**src/rtl/led_matrix_pkg.sv**
```systemverilog
// Shared constants, scan-state encoding and the row one-hot helper for the LED matrix scanner.
package led_matrix_pkg;

  localparam int DEF_ROWS = 8;
  localparam int DEF_COLS = 8;
  localparam int MAX_ROWS = 32;

  typedef enum logic {
    SCAN_BLANK = 1'b0,
    SCAN_SHOW  = 1'b1
  } scan_state_e;

  // Callers truncate the result to their own row count.
  function automatic logic [MAX_ROWS-1:0] onehot(input logic [4:0] idx);
    return MAX_ROWS'(1) << idx;
  endfunction

endpackage

```
**src/rtl/led_frame_buf.sv**
```systemverilog
// Double-buffered frame image: writes land in the back buffer, reads come from the front buffer.
module led_frame_buf
  import led_matrix_pkg::*;
#(
  parameter int ROWS = DEF_ROWS,
  parameter int COLS = DEF_COLS
) (
  input  logic                    clk,
  input  logic                    rst_n,
  input  logic                    wr_en,
  input  logic [$clog2(ROWS)-1:0] wr_row,
  input  logic [COLS-1:0]         wr_data,
  input  logic                    swap,
  input  logic                    rd_flip,
  input  logic [$clog2(ROWS)-1:0] rd_row,
  output logic [COLS-1:0]         rd_data
);

  localparam int RW = $clog2(ROWS);

  logic [COLS-1:0] mem0 [ROWS];
  logic [COLS-1:0] mem1 [ROWS];
  logic            front_sel;
  logic            wr_ok;

  generate
    if (ROWS == (2 ** RW)) begin : g_full_range
      assign wr_ok = 1'b1;
    end else begin : g_part_range
      assign wr_ok = (wr_row < RW'(ROWS));
    end
  endgenerate

  always_ff @(posedge clk or negedge rst_n) begin
    if (!rst_n) begin
      front_sel <= 1'b0;
      for (int r = 0; r < ROWS; r++) begin
        mem0[r] <= '0;
        mem1[r] <= '0;
      end
    end else begin
      if (swap) front_sel <= ~front_sel;
      if (wr_en && wr_ok) begin
        if (front_sel) mem0[wr_row] <= wr_data;
        else           mem1[wr_row] <= wr_data;
      end
    end
  end

  // rd_flip lets a row load on the swap cycle already see the incoming front buffer.
  assign rd_data = (front_sel ^ rd_flip) ? mem1[rd_row] : mem0[rd_row];

endmodule

```
**src/rtl/led_matrix_scan.sv**
```systemverilog
// Row-scanning LED matrix driver advanced by rising edges of clk_div.
// LED_SCAN_GHOST_BLANK_EN inserts one blank step between rows (anti-ghosting).
//   state | meaning
//   BLANK | all rows off, waiting for the next step to load a row
//   SHOW  | row_ptr lit with front[row_ptr], dwelling SHOW_STEPS steps
module led_matrix_scan
  import led_matrix_pkg::*;
#(
  parameter int ROWS       = DEF_ROWS,
  parameter int COLS       = DEF_COLS,
  parameter int SHOW_STEPS = 4
) (
  input  logic                    clk,
  input  logic                    rst_n,
  input  logic                    clk_div,
  input  logic                    wr_en,
  input  logic [$clog2(ROWS)-1:0] wr_row,
  input  logic [COLS-1:0]         wr_data,
  input  logic                    swap_req,
  output logic [ROWS-1:0]         row_en,
  output logic [COLS-1:0]         col_data,
  output logic                    swap_pending,
  output logic                    frame_done
);

  localparam int RW = $clog2(ROWS);
  localparam int CW = (SHOW_STEPS > 1) ? $clog2(SHOW_STEPS) : 1;
  localparam logic [RW-1:0] LAST_ROW = RW'(ROWS - 1);
  localparam logic [CW-1:0] LAST_CNT = CW'(SHOW_STEPS - 1);
  localparam logic [0:0]    BLANK    = SCAN_BLANK;
  localparam logic [0:0]    SHOW     = SCAN_SHOW;

  logic            clk_div_q;
  logic            step;
  logic            dwell_end;
  logic            wrap;
  logic            swap_now;
  logic [0:0]      state;
  logic [RW-1:0]   row_ptr;
  logic [RW-1:0]   row_nxt;
  logic [RW-1:0]   rd_row;
  logic [CW-1:0]   cnt;
  logic [COLS-1:0] rd_data;

  assign step      = clk_div & ~clk_div_q;
  assign dwell_end = step && (state == SHOW) && (cnt == LAST_CNT);
  assign wrap      = dwell_end && (row_ptr == LAST_ROW);
  assign swap_now  = wrap && (swap_pending || swap_req);
  assign row_nxt   = (row_ptr == LAST_ROW) ? '0 : row_ptr + RW'(1);
  // From SHOW the only row ever loaded is the next one; from BLANK it is row_ptr.
  assign rd_row    = (state == SHOW) ? row_nxt : row_ptr;

  led_frame_buf #(
    .ROWS (ROWS),
    .COLS (COLS)
  ) u_frame_buf (
    .clk     (clk),
    .rst_n   (rst_n),
    .wr_en   (wr_en),
    .wr_row  (wr_row),
    .wr_data (wr_data),
    .swap    (swap_now),
    .rd_flip (swap_now),
    .rd_row  (rd_row),
    .rd_data (rd_data)
  );

  always_ff @(posedge clk or negedge rst_n) begin
    if (!rst_n) begin
      clk_div_q    <= 1'b0;
      state        <= BLANK;
      row_ptr      <= '0;
      cnt          <= '0;
      row_en       <= '0;
      col_data     <= '0;
      frame_done   <= 1'b0;
      swap_pending <= 1'b0;
    end else begin
      clk_div_q  <= clk_div;
      frame_done <= wrap;
      if (swap_now)      swap_pending <= 1'b0;
      else if (swap_req) swap_pending <= 1'b1;
      if (step) begin
        if (state == BLANK) begin
          state    <= SHOW;
          cnt      <= '0;
          row_en   <= ROWS'(onehot(5'(row_ptr)));
          col_data <= rd_data;
        end else if (cnt != LAST_CNT) begin
          cnt <= cnt + CW'(1);
        end else begin
          row_ptr <= row_nxt;
          cnt     <= '0;
`ifdef LED_SCAN_GHOST_BLANK_EN
          state    <= BLANK;
          row_en   <= '0;
          col_data <= '0;
`else
          row_en   <= ROWS'(onehot(5'(row_nxt)));
          col_data <= rd_data;
`endif
        end
      end
    end
  end

endmodule

```
**config.mk**
```make
export PLATFORM = ihp-sg13g2
export DESIGN_NAME = led_matrix_scan
export DESIGN_NICKNAME = d
export VERILOG_FILES = /design/src/rtl/led_matrix_pkg.sv /design/src/rtl/led_frame_buf.sv /design/src/rtl/led_matrix_scan.sv
export SDC_FILE = /design/constraint.sdc
export NUM_CORES = 1
export LEC_CHECK = 0
export BUFFER_PORTS_ARGS = -buffer_cell sg13g2_buf_1
export CAP_MARGIN = 20
export CORE_MARGIN = 17
export CORE_UTILIZATION = 35
export CTS_CLUSTER_SIZE = 8
export DETAILED_ROUTE_END_ITERATION = 12
export PLACE_DENSITY = 0.5
export SYNTH_ARGS = -nofsm -noshare
export SYNTH_HDL_FRONTEND = slang
export SYNTH_HIERARCHICAL = 1
export SYNTH_SLANG_ARGS = --single-unit
```
**constraint.sdc**
```tcl
create_clock -name clk -period 5.2 [get_ports clk]
set_clock_uncertainty 0.1 [all_clocks]
set_input_delay 1.3 -clock clk [delete_from_list [all_inputs] [get_ports clk]]
set_output_delay 1.3 -clock clk [all_outputs]
set_load 0.005 [all_outputs]
```
**ihp-sg13g2_excerpts/config.mk**
```make
# Excerpt of ihp-sg13g2/config.mk
# The design's config.mk overrides what is set with ?=.
export DONT_USE_CELLS += \
sg13g2_lgcp_1 \
sg13g2_sighold \
sg13g2_slgcp_1 \
sg13g2_dfrbp_2
export MIN_ROUTING_LAYER    ?= Metal2
export MAX_ROUTING_LAYER    ?= Metal5
```
**ihp-sg13g2_excerpts/tech.lef**
```lef
# Excerpt of ihp-sg13g2/lef/sg13g2_tech.lef
LAYER Metal2
  TYPE ROUTING ;
  DIRECTION VERTICAL ;
  PITCH 0.48 ;
  WIDTH 0.20 ;
END Metal2
LAYER Metal3
  TYPE ROUTING ;
  DIRECTION HORIZONTAL ;
  PITCH 0.42 ;
  WIDTH 0.20 ;
END Metal3
LAYER Metal4
  TYPE ROUTING ;
  DIRECTION VERTICAL ;
  PITCH 0.48 ;
  WIDTH 0.20 ;
END Metal4
LAYER Metal5
  TYPE ROUTING ;
  DIRECTION HORIZONTAL ;
  PITCH 0.42 ;
  WIDTH 0.20 ;
END Metal5
# Excerpt of ihp-sg13g2/lef/sg13g2_stdcell.lef
SITE CoreSite
  CLASS CORE ;
  SIZE 0.48 BY 3.78 ;
END CoreSite
```
**ihp-sg13g2_excerpts/setRC.tcl**
```tcl
# Excerpt of ihp-sg13g2/setRC.tcl
# kohm/um and pF/um, for estimates until the routed wires are extracted.
set_layer_rc -layer Metal2 -resistance 2.53519E-03 -capacitance 1.69121E-04
set_layer_rc -layer Metal3 -resistance 1.54329E-03 -capacitance 1.82832E-04
set_layer_rc -layer Metal4 -resistance 6.31424E-04 -capacitance 1.66454E-04
set_layer_rc -layer Metal5 -resistance 6.84051E-04 -capacitance 8.57431E-05
set_wire_rc -signal -resistance 2.07259E-03 -capacitance 1.73072E-04
set_wire_rc -clock -resistance 2.48603E-03 -capacitance 1.44812E-04
```
**ihp-sg13g2_excerpts/cells.lib**
```liberty
/* Parts of the Liberty data used for synthesis and timing (excerpt, values as in the source).
   Cells: for some kinds of gate, the type with the most instances after synthesis of run 1. It also
   covers part of the worst setup path after synthesis of run 1. Some of that path's arcs have their
   delay table, in full. Of an arc's conditions, only those that set its delay on the path are kept.
   Other cells, attributes and tables are omitted. */
/* ihp-sg13g2/lib/sg13g2_stdcell_typ_1p20V_25C.lib */
library (sg13g2_stdcell_typ_1p20V_25C) {
  delay_model : table_lookup;
  capacitive_load_unit (1,pf);
  leakage_power_unit : "1pW";
  time_unit : "1ns";
  voltage_unit : "1V";
  nom_temperature : 25;
  nom_voltage : 1.2;
  operating_conditions (sg13g2_stdcell_typ_1p20V_25C) {
    process : 1;
    temperature : 25;
    voltage : 1.2;
  }
  lu_table_template (TIMING_DELAY_7x7ds1) {
    variable_1 : input_net_transition;
    variable_2 : total_output_net_capacitance;
  }
  cell (sg13g2_buf_1) {
    area : 7.2576;
    cell_leakage_power : 110.317;
    pin (X) {
      direction : "output";
      function : "A";
      max_capacitance : 0.3;
    }
    pin (A) {
      direction : "input";
      capacitance : 0.00226339;
    }
  }
  cell (sg13g2_buf_8) {
    area : 23.5872;
    pin (X) {
      direction : "output";
      function : "A";
      max_capacitance : 2.4;
      timing () {
        related_pin : "A";
        timing_sense : positive_unate;
        timing_type : combinational;
        cell_rise (TIMING_DELAY_7x7ds1) {
          index_1 ("0.0186, 0.0966, 0.174, 0.3294, 0.6408, 1.263, 2.5074");
          index_2 ("0.001, 0.1872, 0.312, 0.5184, 0.864, 1.44, 2.4");
          values ( \
            "0.0558704, 0.128711, 0.172578, 0.244419, 0.365035, 0.565099, 0.898737", \
            "0.0936785, 0.167695, 0.211413, 0.283443, 0.403843, 0.604508, 0.938082", \
            "0.118276, 0.194256, 0.23788, 0.309986, 0.430223, 0.630608, 0.964049", \
            "0.153844, 0.234287, 0.277558, 0.348997, 0.468887, 0.668695, 1.00243", \
            "0.202884, 0.292883, 0.335451, 0.406911, 0.526009, 0.725633, 1.05896", \
            "0.269509, 0.377137, 0.419155, 0.489546, 0.608051, 0.806617, 1.13888", \
            "0.359444, 0.487487, 0.536873, 0.606497, 0.725066, 0.923544, 1.25452" \
          );
        }
      }
    }
    pin (A) {
      direction : "input";
      capacitance : 0.00856578;
    }
  }
  cell (sg13g2_dfrbpq_1) {
    area : 48.9888;
    cell_leakage_power : 510.516;
    pin (Q) {
      direction : "output";
      function : "IQ";
      max_capacitance : 0.3;
    }
    pin (CLK) {
      direction : "input";
      capacitance : 0.00276968;
    }
    pin (D) {
      direction : "input";
      capacitance : 0.00141962;
    }
    pin (RESET_B) {
      direction : "input";
      capacitance : 0.00508666;
    }
    ff (IQ,IQN) {
      clear : "RESET_B'";
      clocked_on : "CLK";
      next_state : "D";
    }
  }
  cell (sg13g2_mux2_1) {
    area : 18.144;
    cell_leakage_power : 246.339;
    pin (X) {
      direction : "output";
      function : "(!S*A0)+(S*A1)";
      max_capacitance : 0.3;
    }
    pin (A0) {
      direction : "input";
      capacitance : 0.00278055;
    }
    pin (A1) {
      direction : "input";
      capacitance : 0.00288461;
    }
    pin (S) {
      direction : "input";
      capacitance : 0.00505031;
    }
  }
  cell (sg13g2_nor2_1) {
    area : 7.2576;
    cell_leakage_power : 82.9235;
    pin (Y) {
      direction : "output";
      function : "!(A+B)";
      max_capacitance : 0.3;
    }
    pin (A) {
      direction : "input";
      capacitance : 0.00304068;
    }
    pin (B) {
      direction : "input";
      capacitance : 0.00291906;
    }
  }
  cell (sg13g2_xor2_1) {
    area : 14.5152;
    pin (X) {
      direction : "output";
      function : "(A^B)";
      max_capacitance : 0.3;
      timing () {
        related_pin : "B";
        timing_sense : positive_unate;
        timing_type : combinational;
        when : "!A";
        cell_rise (TIMING_DELAY_7x7ds1) {
          index_1 ("0.0186, 0.0966, 0.174, 0.3294, 0.6408, 1.263, 2.5074");
          index_2 ("0.001, 0.0234, 0.039, 0.0648, 0.108, 0.18, 0.3");
          values ( \
            "0.0748588, 0.203347, 0.292217, 0.440351, 0.688996, 1.10486, 1.79748", \
            "0.106176, 0.236836, 0.326459, 0.474968, 0.723575, 1.1395, 1.83238", \
            "0.127468, 0.258204, 0.347816, 0.496313, 0.745252, 1.16054, 1.85355", \
            "0.158904, 0.289961, 0.379787, 0.528071, 0.776976, 1.1926, 1.8856", \
            "0.203132, 0.33678, 0.426962, 0.574869, 0.823816, 1.23898, 1.93141", \
            "0.26273, 0.40308, 0.493507, 0.641577, 0.890709, 1.30495, 1.99694", \
            "0.338786, 0.497061, 0.586137, 0.734581, 0.983348, 1.39776, 2.08997" \
          );
        }
      }
    }
    pin (A) {
      direction : "input";
      capacitance : 0.00574527;
    }
    pin (B) {
      direction : "input";
      capacitance : 0.00513561;
    }
  }
}
```
* Use of the excerpt's cells after synthesis of run 1
** Cells by type
- dfrbpq_1 :: number 154, area 7544.3 um^2
- mux2_1 :: number 147, area 2667.2 um^2
- nor2_1 :: number 23, area 166.9 um^2
- buf_1 :: number 17, area 123.4 um^2
- buf_8 :: number 14, area 330.2 um^2
- xor2_1 :: number 4, area 58.1 um^2
- types not in the excerpt (24) :: number 125, area 2364.0 um^2
- all cells :: number 484, area 13254.0 um^2

* Cell delays on the worst setup path before layout of run 1
Ideal clock, no wire load.
** Launch
- Path kind :: input -> register
- Input arrival :: 1.3000 ns
** Arc by arc
- nand3b_1 :: timing arc B->Y, edge in and out rise->fall, slew at the input 0.0000 ns, fanout 2, load capacitance 0.0086 pF, cell delay 0.0959 ns, output arrival 1.3959 ns
- nor2_2 :: timing arc B->Y, edge in and out fall->rise, slew at the input 0.0977 ns, fanout 4, load capacitance 0.0140 pF, cell delay 0.0991 ns, output arrival 1.4950 ns
- and4_1 :: timing arc D->X, edge in and out rise->rise, slew at the input 0.0860 ns, fanout 3, load capacitance 0.0067 pF, cell delay 0.1850 ns, output arrival 1.6801 ns
- nor2b_1 :: timing arc B_N->Y, edge in and out rise->rise, slew at the input 0.0538 ns, fanout 2, load capacitance 0.0104 pF, cell delay 0.1424 ns, output arrival 1.8224 ns
- xor2_1 :: timing arc B->X, edge in and out rise->rise, slew at the input 0.1050 ns, fanout 1, load capacitance 0.0087 pF, cell delay 0.1534 ns, output arrival 1.9759 ns
- buf_8 :: timing arc A->X, edge in and out rise->rise, slew at the input 0.1003 ns, fanout 10, load capacitance 0.0770 pF, cell delay 0.1251 ns, output arrival 2.1010 ns
- mux4_1 :: timing arc S0->X, edge in and out rise->fall, slew at the input 0.0538 ns, fanout 1, load capacitance 0.0028 pF, cell delay 0.2194 ns, output arrival 2.3204 ns
- mux2_1 :: timing arc A1->X, edge in and out fall->fall, slew at the input 0.0380 ns, fanout 1, load capacitance 0.0014 pF, cell delay 0.1063 ns, output arrival 2.4267 ns
** At the end point
- Arrival :: 2.4267 ns
- Required time :: 4.9782 ns
- Path slack :: 2.5515 ns

==> run summary, run 1 <==
Outcome -> finished, violations left
Violated checks -> fanout limit
Pint -> 3.53 mW
Via Count -> 4087
Post-CTS Setup Inserts -> 0
Yosys cell types -> 30
Fin nets -> 594
Flip-flop and latch area -> 0.00754 mm²
Maximum vdd drop -> 3.10 mV
RSZ-0062 raised after global routing -> false
Post-DRT Antenna Nets -> 0
Most frequent cells in the layout -> dfrbpq_1, mux2_1, buf_1, mux4_1, buf_8
Switch share -> 0.203
Power consumption -> 4.43 mW
Vias per cell -> 7.02
Reg2Reg Setup Slack -> 2830 ps
Max-fanout violation count -> 1
Initial antenna violation count -> 0
HP Start -> u_frame_buf/front_sel
Io pins -> 34
Fill cells -> 2114
Avg Inst Size Synth -> 27.4 µm²
Share of layout cells above drive strength 1 -> 0.115
Tap cells -> 0
Syn_nets -> 500
Seq/Total Area, Yosys -> 0.569
Post-Syn Area -> 0.0133 mm²
Leakage dissipation -> 1480 nW
Final TNS setup -> 0 ps
Largest net degree at the start of global routing -> 17
Hold Crit Endpoint -> u_frame_buf/front_sel
GRT Resource Usage Total -> 0.0619
Routability cong. -> 0.464
DPL Wire Length -> 15900 µm
Hold Fails Final Rpt -> 0
Starting density of the core -> 0.362
Worst hold path depth -> 1
Gr ovfl total -> 0
Clock share of power -> 0.299
DRT iter0 DRCs -> 123
Max Freq -> 0.336 GHz
Tcrit/Tclk final -> 0.572
Num Clock Sinks -> 154
CTS tree -> done
Slew @ Worst Pin -> 854 ps
Reg power frac -> 0.466
Worst reg-to-reg path cell count -> 12
Largest stage delay on the critical path -> 400 ps
Commonest non-fill, non-tap cell in the layout -> dfrbpq_1
Die height -> 229 µm
Crit path capture type -> flop
Worst setup SP type -> input port
Worst Path Required -> 5350 ps
Crit-path max FO -> 8
CTS H-tree lvls -> 5
Setup violators final -> 0
Yosys Warn Count -> 4
First-pass GRT wire length -> 35500 µm
DR pass1 iterations -> 4
Share of the synthesized area in the top cell type -> 0.569
Crit Reg-Reg Startpoint -> state
Yosys reg bits -> 154
Worst-path clk slew -> 30 ps
Final Util -> 0.400
Combinational power share -> 0.235
Port bufs -> 33
Area of the multi-input gates -> 0.00489 mm²
CTS Root Cell -> buf_8
Worst path slowest cell -> buf_1
Row count -> 50
Die width -> 229 µm
PwrDens -> 302 mW/mm²
Reg2reg end -> col_data[3]
Ant diodes -> 0
Largest area contributor in the netlist -> dfrbpq_1
Post-Synthesis Cells -> 484
CP Cell Sequence -> buf_1, nand3b_1, nor2_2, and4_1, nor2b_1, xor2_1, buf_1, o21ai_1, nor2_2, a22oi_1, nand2_1, mux2_1
Vias in the first global route -> 4664
Clock Path Buffers -> 3
Slew Viols, Final -> 0
CTS Buf Count -> 49
WL per Instance -> 40.3 µm
Min cycle time layout -> 2980 ps
Top cells by area, synth -> dfrbpq_1, mux2_1, mux4_1, buf_8, nor2_1
Hold_buf cts -> 0
Final WL -> 23500 µm
Layout area overhead -> 10.7%
DRC violation count after routing -> 0
Rel. slew slack -> 0.659
Sw Pwr -> 0.899 mW
Setup CP Type -> in -> reg
Die area -> 0.0523 mm²
PostCTS Resize Cnt -> 0
Hold/Removal Path Class -> reg -> reg
CORE AREA -> 0.0367 mm²
Maxcap violations -> 0
Insertion delay of the later-clocked pin in the worst-skew pair -> 370 ps
CP arrival -> 3130 ps
-- cell usage after synthesis --
| library cell | count |
|---|---|
| nand2b_2 | 2 |
| buf_4 | 10 |
| nand3_1 | 5 |
| buf_1 | 17 |
| nor2b_2 | 1 |
| a22oi_1 | 4 |
| mux4_1 | 34 |
| nand2b_1 | 4 |
| nor2b_1 | 2 |
| nor3_1 | 1 |
| mux2_1 | 147 |
| buf_2 | 5 |
| nand3b_1 | 2 |
| and4_1 | 1 |
| nor2_1 | 23 |
| nor3_2 | 6 |
| buf_8 | 14 |
| or2_1 | 1 |
| nand2_1 | 10 |
| a21oi_1 | 2 |
| a21oi_2 | 1 |
| nor2_2 | 7 |
| buf_16 | 3 |
| nand2_2 | 1 |
| nand4_1 | 2 |
| dfrbpq_1 | 154 |
| xnor2_1 | 4 |
| o21ai_1 | 10 |
| xor2_1 | 4 |
| inv_1 | 7 |
-- worst max-delay path by stage --
stage	startpoint	to	slack, ps	cells past startpoint
after floorplan	clk_div	col_data[0]	2550	8
after global placement	clk_div	col_data[6]	1880	9
after CTS	clk_div	col_data[3]	2210	12
final	clk_div	col_data[3]	2220	12
after detailed placement	clk_div	col_data[4]	1830	9
after global routing	clk_div	col_data[3]	2080	12
-- worst max-delay path, delay by kind of cell --
| family | cells | cell delay, ps |
|---|---|---|
| compound gates | 2 | 230 |
| buf+inv | 2 | 470 |
| mux | 1 | 90 |
| xor+xnor | 1 | 280 |
| simple gates | 6 | 760 |
-- stage by stage --
stage	std cells	instance area (µm²)	worst slack, ps	hold WS (ps)
after floorplan	484	13300	2550	185
after global placement	527	13100	1880	170
after detailed placement	527	13100	1830	173
after CTS	582	14700	2210	181
after global routing	582	14700	2080	194
final	582	14700	2220	176
-- power by group through the flow --
| stage | clock [mW] | sequential, mW | combinational, mW |
|---|---|---|---|
| after global routing | 1.39 | 2.08 | 1.11 |
| after CTS | 1.33 | 2.06 | 1.05 |
| after floorplan | 0 | 2.04 | 0.961 |
| after detailed placement | 0 | 2.08 | 1.05 |
| final | 1.33 | 2.06 | 1.04 |
| after global placement | 0 | 2.07 | 1.05 |
-- flip-flops by register name, summed over array words and instances, names as in the netlist, 2 cells and up --
name	count
u_frame_buf/mem0	64
u_frame_buf/mem1	64
col_data	8
row_en	8
row_ptr	3
cnt	2
-- final cells by class --
| class | instances | area share |
|---|---|---|
| flip-flops and latches | 154 | 0.514 |
| multi-input cells | 274 | 0.333 |
| clock buffers | 49 | 0.102 |
| repair buffers | 92 | 0.0455 |
| inverters | 7 | 0.00260 |
| clock inverters | 6 | 0.00222 |
-- per-layer routing --
metal	wire, µm	part of all wire	track usage	vias up
Metal2	11800	0.50	0.139	1972
Metal3	11700	0.50	0.110	19
Metal4	53	0.0023	0	0
Metal1	-	-	-	2096
Metal5	0	0	0	-
-- cells by family (layout without fill, tap and decap cells) --
logic type,Yosys count,after routing,synth area share
xor+xnor,8,8,0.00876
compound gates,17,17,0.0126
simple gates,68,68,0.0487
mux,181,181,0.299
flops,154,154,0.569
buf+inv,56,154,0.0617
Power figures use the tool's default switching activity.
==> run 2: changes to the inputs <==
- PLACE_DENSITY: 0.5 -> 0.52
- clock period: 5.2 -> 2.44 ns (I/O delays scaled with it)
==> run 2 against run 1 <==
  * The run still ends with fanout limit unresolved
  * Power grew 110%
  * Critical path type is now reg -> reg
  * Cell count is 4.8% higher
  * Sequential share of layout area is 0.98 points lower
  * Global-route usage up 0.20 points
  * Flip-flop and latch count is the same
  * Via count grew 2.0%
  * Non-clock buffer count grew 28
  * Largest power group unchanged
==> run summary, run 2 (synthesis results as in run 1) <==
Outcome -> finished, violations left (unchanged)
Violated checks -> fanout limit (unchanged)
DRT iter0 DRCs -> 104 (was 123)
Gr ovfl total -> 0 (unchanged)
PwrDens -> 634 mW/mm² (was 302 mW/mm²)
Vias in the first global route -> 4820 (was 4664)
Final TNS setup -> 0 ps (unchanged)
Vias per cell -> 6.83 (was 7.02)
First-pass GRT wire length -> 36600 µm (was 35500 µm)
Row count -> 50 (unchanged)
Pre-CTS WS -> 162 ps (was 1830 ps)
Setup CP Type -> reg -> reg (was in -> reg)
Worst Path Required -> 2590 ps (was 5350 ps)
CP arrival -> 2170 ps (was 3130 ps)
Hold Crit Endpoint -> u_frame_buf/front_sel (unchanged)
DR pass1 iterations -> 4 (unchanged)
Crit path buffers/inverters -> 2 (unchanged)
Clock Path Buffers -> 3 (unchanged)
Slew Viols, Final -> 0 (unchanged)
Post-CTS Setup Inserts -> 0 (unchanged)
Layout area overhead -> 12.9% (was 10.7%)
Max Freq -> 0.494 GHz
Fin nets -> 622 (was 594)
Hold/Removal Path Class -> reg -> reg (unchanged)
WL Metal4 -> 84 µm (was 53 µm)
Insertion delay of the later-clocked pin in the worst-skew pair -> 370 ps (about the same)
Die height -> 229 µm (unchanged)
Maxcap violations -> 0 (unchanged)
Largest net degree at the start of global routing -> 17 (unchanged)
Rel. slew slack -> 0.813 (was 0.659)
Ant diodes -> 0 (unchanged)
Num Clock Sinks -> 154 (unchanged)
Maximum vdd drop -> 4.39 mV (was 3.10 mV)
Worst-path clk slew -> 20 ps (was 30 ps)
Crit-path most repeated cell -> mux4_1
CTS Buf Count -> 49 (unchanged)
Worst hold path depth -> 1 (unchanged)
CTS H-tree lvls -> 5 (unchanged)
DRC violation count after routing -> 0 (unchanged)
Final Util -> 0.408 (was 0.400)
Final worst setup slack -> 417 ps (was 2220 ps)
Hold Fails Final Rpt -> 0 (unchanged)
CORE AREA -> 0.0367 mm² (unchanged)
Hold_buf cts -> 0 (unchanged)
Port bufs -> 33 (unchanged)
Tcrit/Tclk final -> 0.829
Die area -> 0.0523 mm² (unchanged)
Power consumption -> 9.48 mW (was 4.43 mW)
Commonest non-fill, non-tap cell in the layout -> dfrbpq_1 (unchanged)
Initial antenna violation count -> 0 (unchanged)
Tap cells -> 0 (unchanged)
Min cycle time layout -> 2020 ps
Largest delay share family, worst path -> multiplexers (was simple AND/OR/NAND/NOR gates)
WP depth -> 7 (was 12)
Io pins -> 34 (unchanged)
GRT Resource Usage Total -> 0.0639 (was 0.0619)
Setup violators final -> 0 (unchanged)
Largest stage delay on the critical path -> 410 ps (was 400 ps)
Post-DRT Antenna Nets -> 0 (unchanged)
Crit path capture type -> flop (unchanged)
Starting density of the core -> 0.362 (unchanged)
Final WL -> 24300 µm (was 23500 µm)
Routability cong. -> 0.467 (was 0.464)
DPL Wire Length -> 16900 µm (was 15900 µm)
Slew @ Worst Pin -> 470 ps (was 854 ps)
Reg2reg end -> col_data[2] (was col_data[3])
Reg2Reg Setup Slack -> 420 ps (was 2830 ps)
Fin Hold WS -> 174 ps (was 176 ps)
Share of layout cells above drive strength 1 -> 0.138 (was 0.115)
CP Cell Sequence -> buf_1, nand3_1, xnor2_1, buf_2, mux4_1, mux4_1, mux2_1 (was buf_1, nand3b_1, nor2_2, and4_1, nor2b_1, xor2_1, buf_1, o21ai_1, nor2_2, a22oi_1, nand2_1, mux2_1)
Leakage dissipation -> 1460 nW (was 1480 nW)
Crit-path max FO -> 6 (was 8)
CTS tree -> done (unchanged)
Fill cells -> 2131 (was 2114)
Metal2 Wirelength -> 12500 µm (was 11800 µm)
Worst setup SP type -> flop (was input port)
Most frequent cells in the layout -> dfrbpq_1, mux2_1, buf_1, buf_8, mux4_1 (was dfrbpq_1, mux2_1, buf_1, mux4_1, buf_8)
Worst reg-to-reg path cell count -> 7 (was 12)
Via Count -> 4169 (was 4087)
DR WL Metal3 -> 11800 µm (was 11700 µm)
Worst path slowest cell -> xnor2_1 (was buf_1)
Max-fanout violation count -> 1 (unchanged)
CTS Root Cell -> buf_8 (unchanged)
HP Start -> u_frame_buf/front_sel (unchanged)
RSZ-0062 raised after global routing -> false (unchanged)
WL per Instance -> 39.9 µm (was 40.3 µm)
Largest registers -> u_frame_buf/mem0 x64, u_frame_buf/mem1 x64 (unchanged)
PostCTS Resize Cnt -> 0 (unchanged)
Die width -> 229 µm (unchanged)
Crit Reg-Reg Startpoint -> state (unchanged)
run 2: changes by cell type in the layout (fill, tap and decap cells not counted):
| cell | previous run | this run |
|---|---|---|
| buf_1 | 92 | 103 |
| buf_2 | 0 | 11 |
| buf_4 | 0 | 4 |
| buf_8 | 33 | 35 |
run 2: final cells by class:
class | count | area (µm²) | share of cell area
Sequential cell | 154 | 7540 | 0.504
Multi-Input combinational cell | 274 | 4890 | 0.327
Clock buffer | 49 | 1500 | 0.101
Timing Repair Buffer | 120 | 953 | 0.0637
Inverter | 7 | 38.1 | 0.00255
Clock inverter | 6 | 32.7 | 0.00218
run 2: routing by layer:
layer | global-route usage | share of wire | up-vias
Metal1 | - | - | 2149
Metal4 | 0.000417 | 0.0035 | 0
Metal5 | 0 | 0 | -
Metal3 | 0.113 | 0.48 | 19
Metal2 | 0.145 | 0.51 | 2001
run 2: how the worst max path moves through the flow:
stage / startpoint / end
6_report: state / col_data[2]
3_3_place_gp: clk_div / col_data[3]
4_1_cts: state / col_data[2]
2_1_floorplan: clk_div / col_data[0]
5_1_grt: state / col_data[7]
3_5_place_dp: clk_div / col_data[3]
run 2: metrics by stage:
stage	cell area, µm²	std cells
floorplan	13300	484
global placement	13400	555
detailed placement	13400	555
CTS	15000	610
global route	15000	610
finish	15000	610
run 2: report_power, final:
group	total [mW]	switching [mW]	internal (mW)
combinational	2.27	0.858	1.41
clock	2.81	0.861	1.95
sequential	4.40	0.207	4.20
total	9.48	1.93	7.55
==> run 3: changes to the inputs <==
- PLACE_DENSITY: 0.52 -> 0.5
- clock period: 2.44 -> 1.98 ns (I/O delays scaled with it)
==> run 3 against run 2 <==
  * The run still ends with fanout limit unresolved
  * Clock-buffer cell count unchanged
  * Hold slack got worse by 25 ps
  * Power increased by 24%
  * Design area grew 0.38%
  * Non-clock buffer count rose by 6
  * Die area unchanged
  * Combinational power increased by 24%
  * Worst setup slack lost 270 ps
  * Core utilization rose by 0.15 points
  * Clock power up 24%
  * Critical endpoint is now col_data[5]
  * Highest routed layer unchanged
==> run summary, run 3 (synthesis results as in run 1) <==
Insertion delay of the later-clocked pin in the worst-skew pair -> 380 ps (was 370 ps)
Port bufs -> 33 (unchanged)
Starting density of the core -> 0.362 (unchanged)
Setup CP Type -> reg -> reg (unchanged)
Worst Path Required -> 2130 ps (was 2590 ps)
CTS H-tree lvls -> 5 (unchanged)
Layout area overhead -> 13.3% (was 12.9%)
DRC violation count after routing -> 0 (unchanged)
Largest net degree at the start of global routing -> 17 (unchanged)
CTS Root Cell -> buf_8 (unchanged)
Clock Path Buffers -> 3 (unchanged)
Setup violators final -> 0 (unchanged)
Sw Pwr -> 2.38 mW (was 1.93 mW)
Crit-path max FO -> 6 (unchanged)
Crit path capture type -> flop (unchanged)
CORE AREA -> 0.0367 mm² (unchanged)
Post-CTS Setup Inserts -> 0 (unchanged)
Clock share of power -> 0.297 (was 0.296)
Die height -> 229 µm (unchanged)
Violated checks -> fanout limit (unchanged)
Reg power frac -> 0.463 (was 0.464)
Initial antenna violation count -> 0 (unchanged)
CTS Buf Count -> 49 (unchanged)
Maxcap violations -> 0 (unchanged)
Switch share -> 0.203 (about the same)
RSZ-0062 raised after global routing -> false (unchanged)
Maximum vdd drop -> 12.1 mV (was 4.39 mV)
Slew Viols, Final -> 0 (unchanged)
Io pins -> 34 (unchanged)
First-pass GRT wire length -> 36600 µm (about the same)
WL per Instance -> 39.1 µm (was 39.9 µm)
DR pass1 iterations -> 4 (unchanged)
Gr ovfl total -> 0 (unchanged)
Hold_buf cts -> 0 (unchanged)
CP Cell Sequence -> nand3b_1, nor2_2, and4_1, nor2b_1, xor2_1, buf_4, mux4_1, mux2_1 (was buf_1, nand3_1, xnor2_1, buf_2, mux4_1, mux4_1, mux2_1)
Routability cong. -> 0.467 (about the same)
Final worst setup slack -> 148 ps (was 417 ps)
Fin nets -> 628 (was 622)
Hold Fails Final Rpt -> 0 (unchanged)
Vias per cell -> 6.79 (was 6.83)
Row count -> 50 (unchanged)
Final WL -> 24100 µm (was 24300 µm)
Tap cells -> 0 (unchanged)
Pre-CTS WS -> -190 ps (was 162 ps)
WL Metal4 -> 222 µm (was 84 µm)
Post-DRT Antenna Nets -> 0 (unchanged)
Max-fanout violation count -> 1 (unchanged)
Ant diodes -> 0 (unchanged)
DPL Wire Length -> 16700 µm (was 16900 µm)
Metal2 Wirelength -> 12400 µm (was 12500 µm)
Largest registers -> u_frame_buf/mem0 x64, u_frame_buf/mem1 x64 (unchanged)
Worst setup SP type -> flop (unchanged)
Outcome -> finished, violations left (unchanged)
PwrDens -> 780 mW/mm² (was 634 mW/mm²)
Die width -> 229 µm (unchanged)
Worst path slowest cell -> dfrbpq_1 (was xnor2_1)
Fin Hold WS -> 149 ps (was 174 ps)
Pint -> 9.33 mW (was 7.55 mW)
Leakage dissipation -> 1470 nW (was 1460 nW)
Max Freq -> 0.546 GHz (was 0.494 GHz)
Power consumption -> 11.7 mW (was 9.48 mW)
Die area -> 0.0523 mm² (unchanged)
DRT iter0 DRCs -> 140 (was 104)
Num Clock Sinks -> 154 (unchanged)
Largest stage delay on the critical path -> 240 ps (was 410 ps)
Via Count -> 4180 (was 4169)
Vias in the first global route -> 4824 (was 4820)
Combinational power share -> 0.240 (was 0.239)
PostCTS Resize Cnt -> 0 (unchanged)
Worst-path clk slew -> 30 ps (was 20 ps)
Most frequent cells in the layout -> dfrbpq_1, mux2_1, buf_1, buf_8, mux4_1 (unchanged)
GRT Resource Usage Total -> 0.0632 (was 0.0639)
Hold/Removal Path Class -> in -> reg (was reg -> reg)
DR WL Metal3 -> 11400 µm (was 11800 µm)
Slew @ Worst Pin -> 385 ps (was 470 ps)
Commonest non-fill, non-tap cell in the layout -> dfrbpq_1 (unchanged)
Share of layout cells above drive strength 1 -> 0.153 (was 0.138)
Tcrit/Tclk final -> 0.925 (was 0.829)
Rel. slew slack -> 0.846 (was 0.813)
CTS tree -> done (unchanged)
Min cycle time layout -> 1830 ps (was 2020 ps)
CP arrival -> 1980 ps (was 2170 ps)
-- run 3: cell count changes in the layout (fill, tap and decap cells not counted), sizes merged --
cell  delta
buf      +6
-- run 3: final cells by class --
class	instances	area (µm²)
clock inverter	6	32.7
inverter	7	38.1
fill	2113	21600
multi-input combinational	274	4890
clock buffer	49	1500
sequential	154	7540
timing repair buffer	126	1010
-- run 3: through the flow --
step | instance area (µm²) | setup TNS (ps) | util | cells
final | 15000 | 0 | 0.410 | 616
after CTS | 15000 | 0 | 0.410 | 616
after detailed placement | 13500 | -1360 | 0.368 | 561
after floorplan | 13300 | 0 | - | 484
after global placement | 13500 | -681 | 0.368 | 561
after global routing | 15000 | 0 | 0.410 | 616
-- run 3: path summary, 6_finish.rpt --
path | slack (ps) | end | depth (start not counted) | start
min | 150 | clk_div_q | 1 | clk_div
max in group asynchronous | 910 | row_en[7] | 3 | rst_n
max reg2reg | 150 | col_data[5] | 8 | state
min reg2reg | 190 | row_en[3] | 2 | row_en[3]
min in group asynchronous | 460 | u_frame_buf/mem1[34] | 2 | rst_n
max | 150 | col_data[5] | 8 | state
-- run 3: routing by layer --
metal,part of all wire,global-route usage,up-vias
Metal5,0,0,-
Metal4,0.0092,0,0
Metal3,0.47,0.110,22
Metal2,0.52,0.147,2007
Metal1,-,-,2151
-- run 3: worst max-delay path, delay by kind of cell (launching register included) --
kind	cells	cell delay (ps)
multiplexers	2	360
XOR/XNOR	1	240
AND/OR/NAND/NOR	4	570
buffers and inverters	1	200
flip-flops	1	240
-- run 3: power groups by stage --
stage | registers (mW) | logic (mW) | clock network [mW]
final | 5.43 | 2.81 | 3.48
after global routing | 5.49 | 3.01 | 3.64
after CTS | 5.44 | 2.84 | 3.50
after detailed placement | 5.47 | 2.83 | 0
after global placement | 5.45 | 2.83 | 0
after floorplan | 5.36 | 2.52 | 0
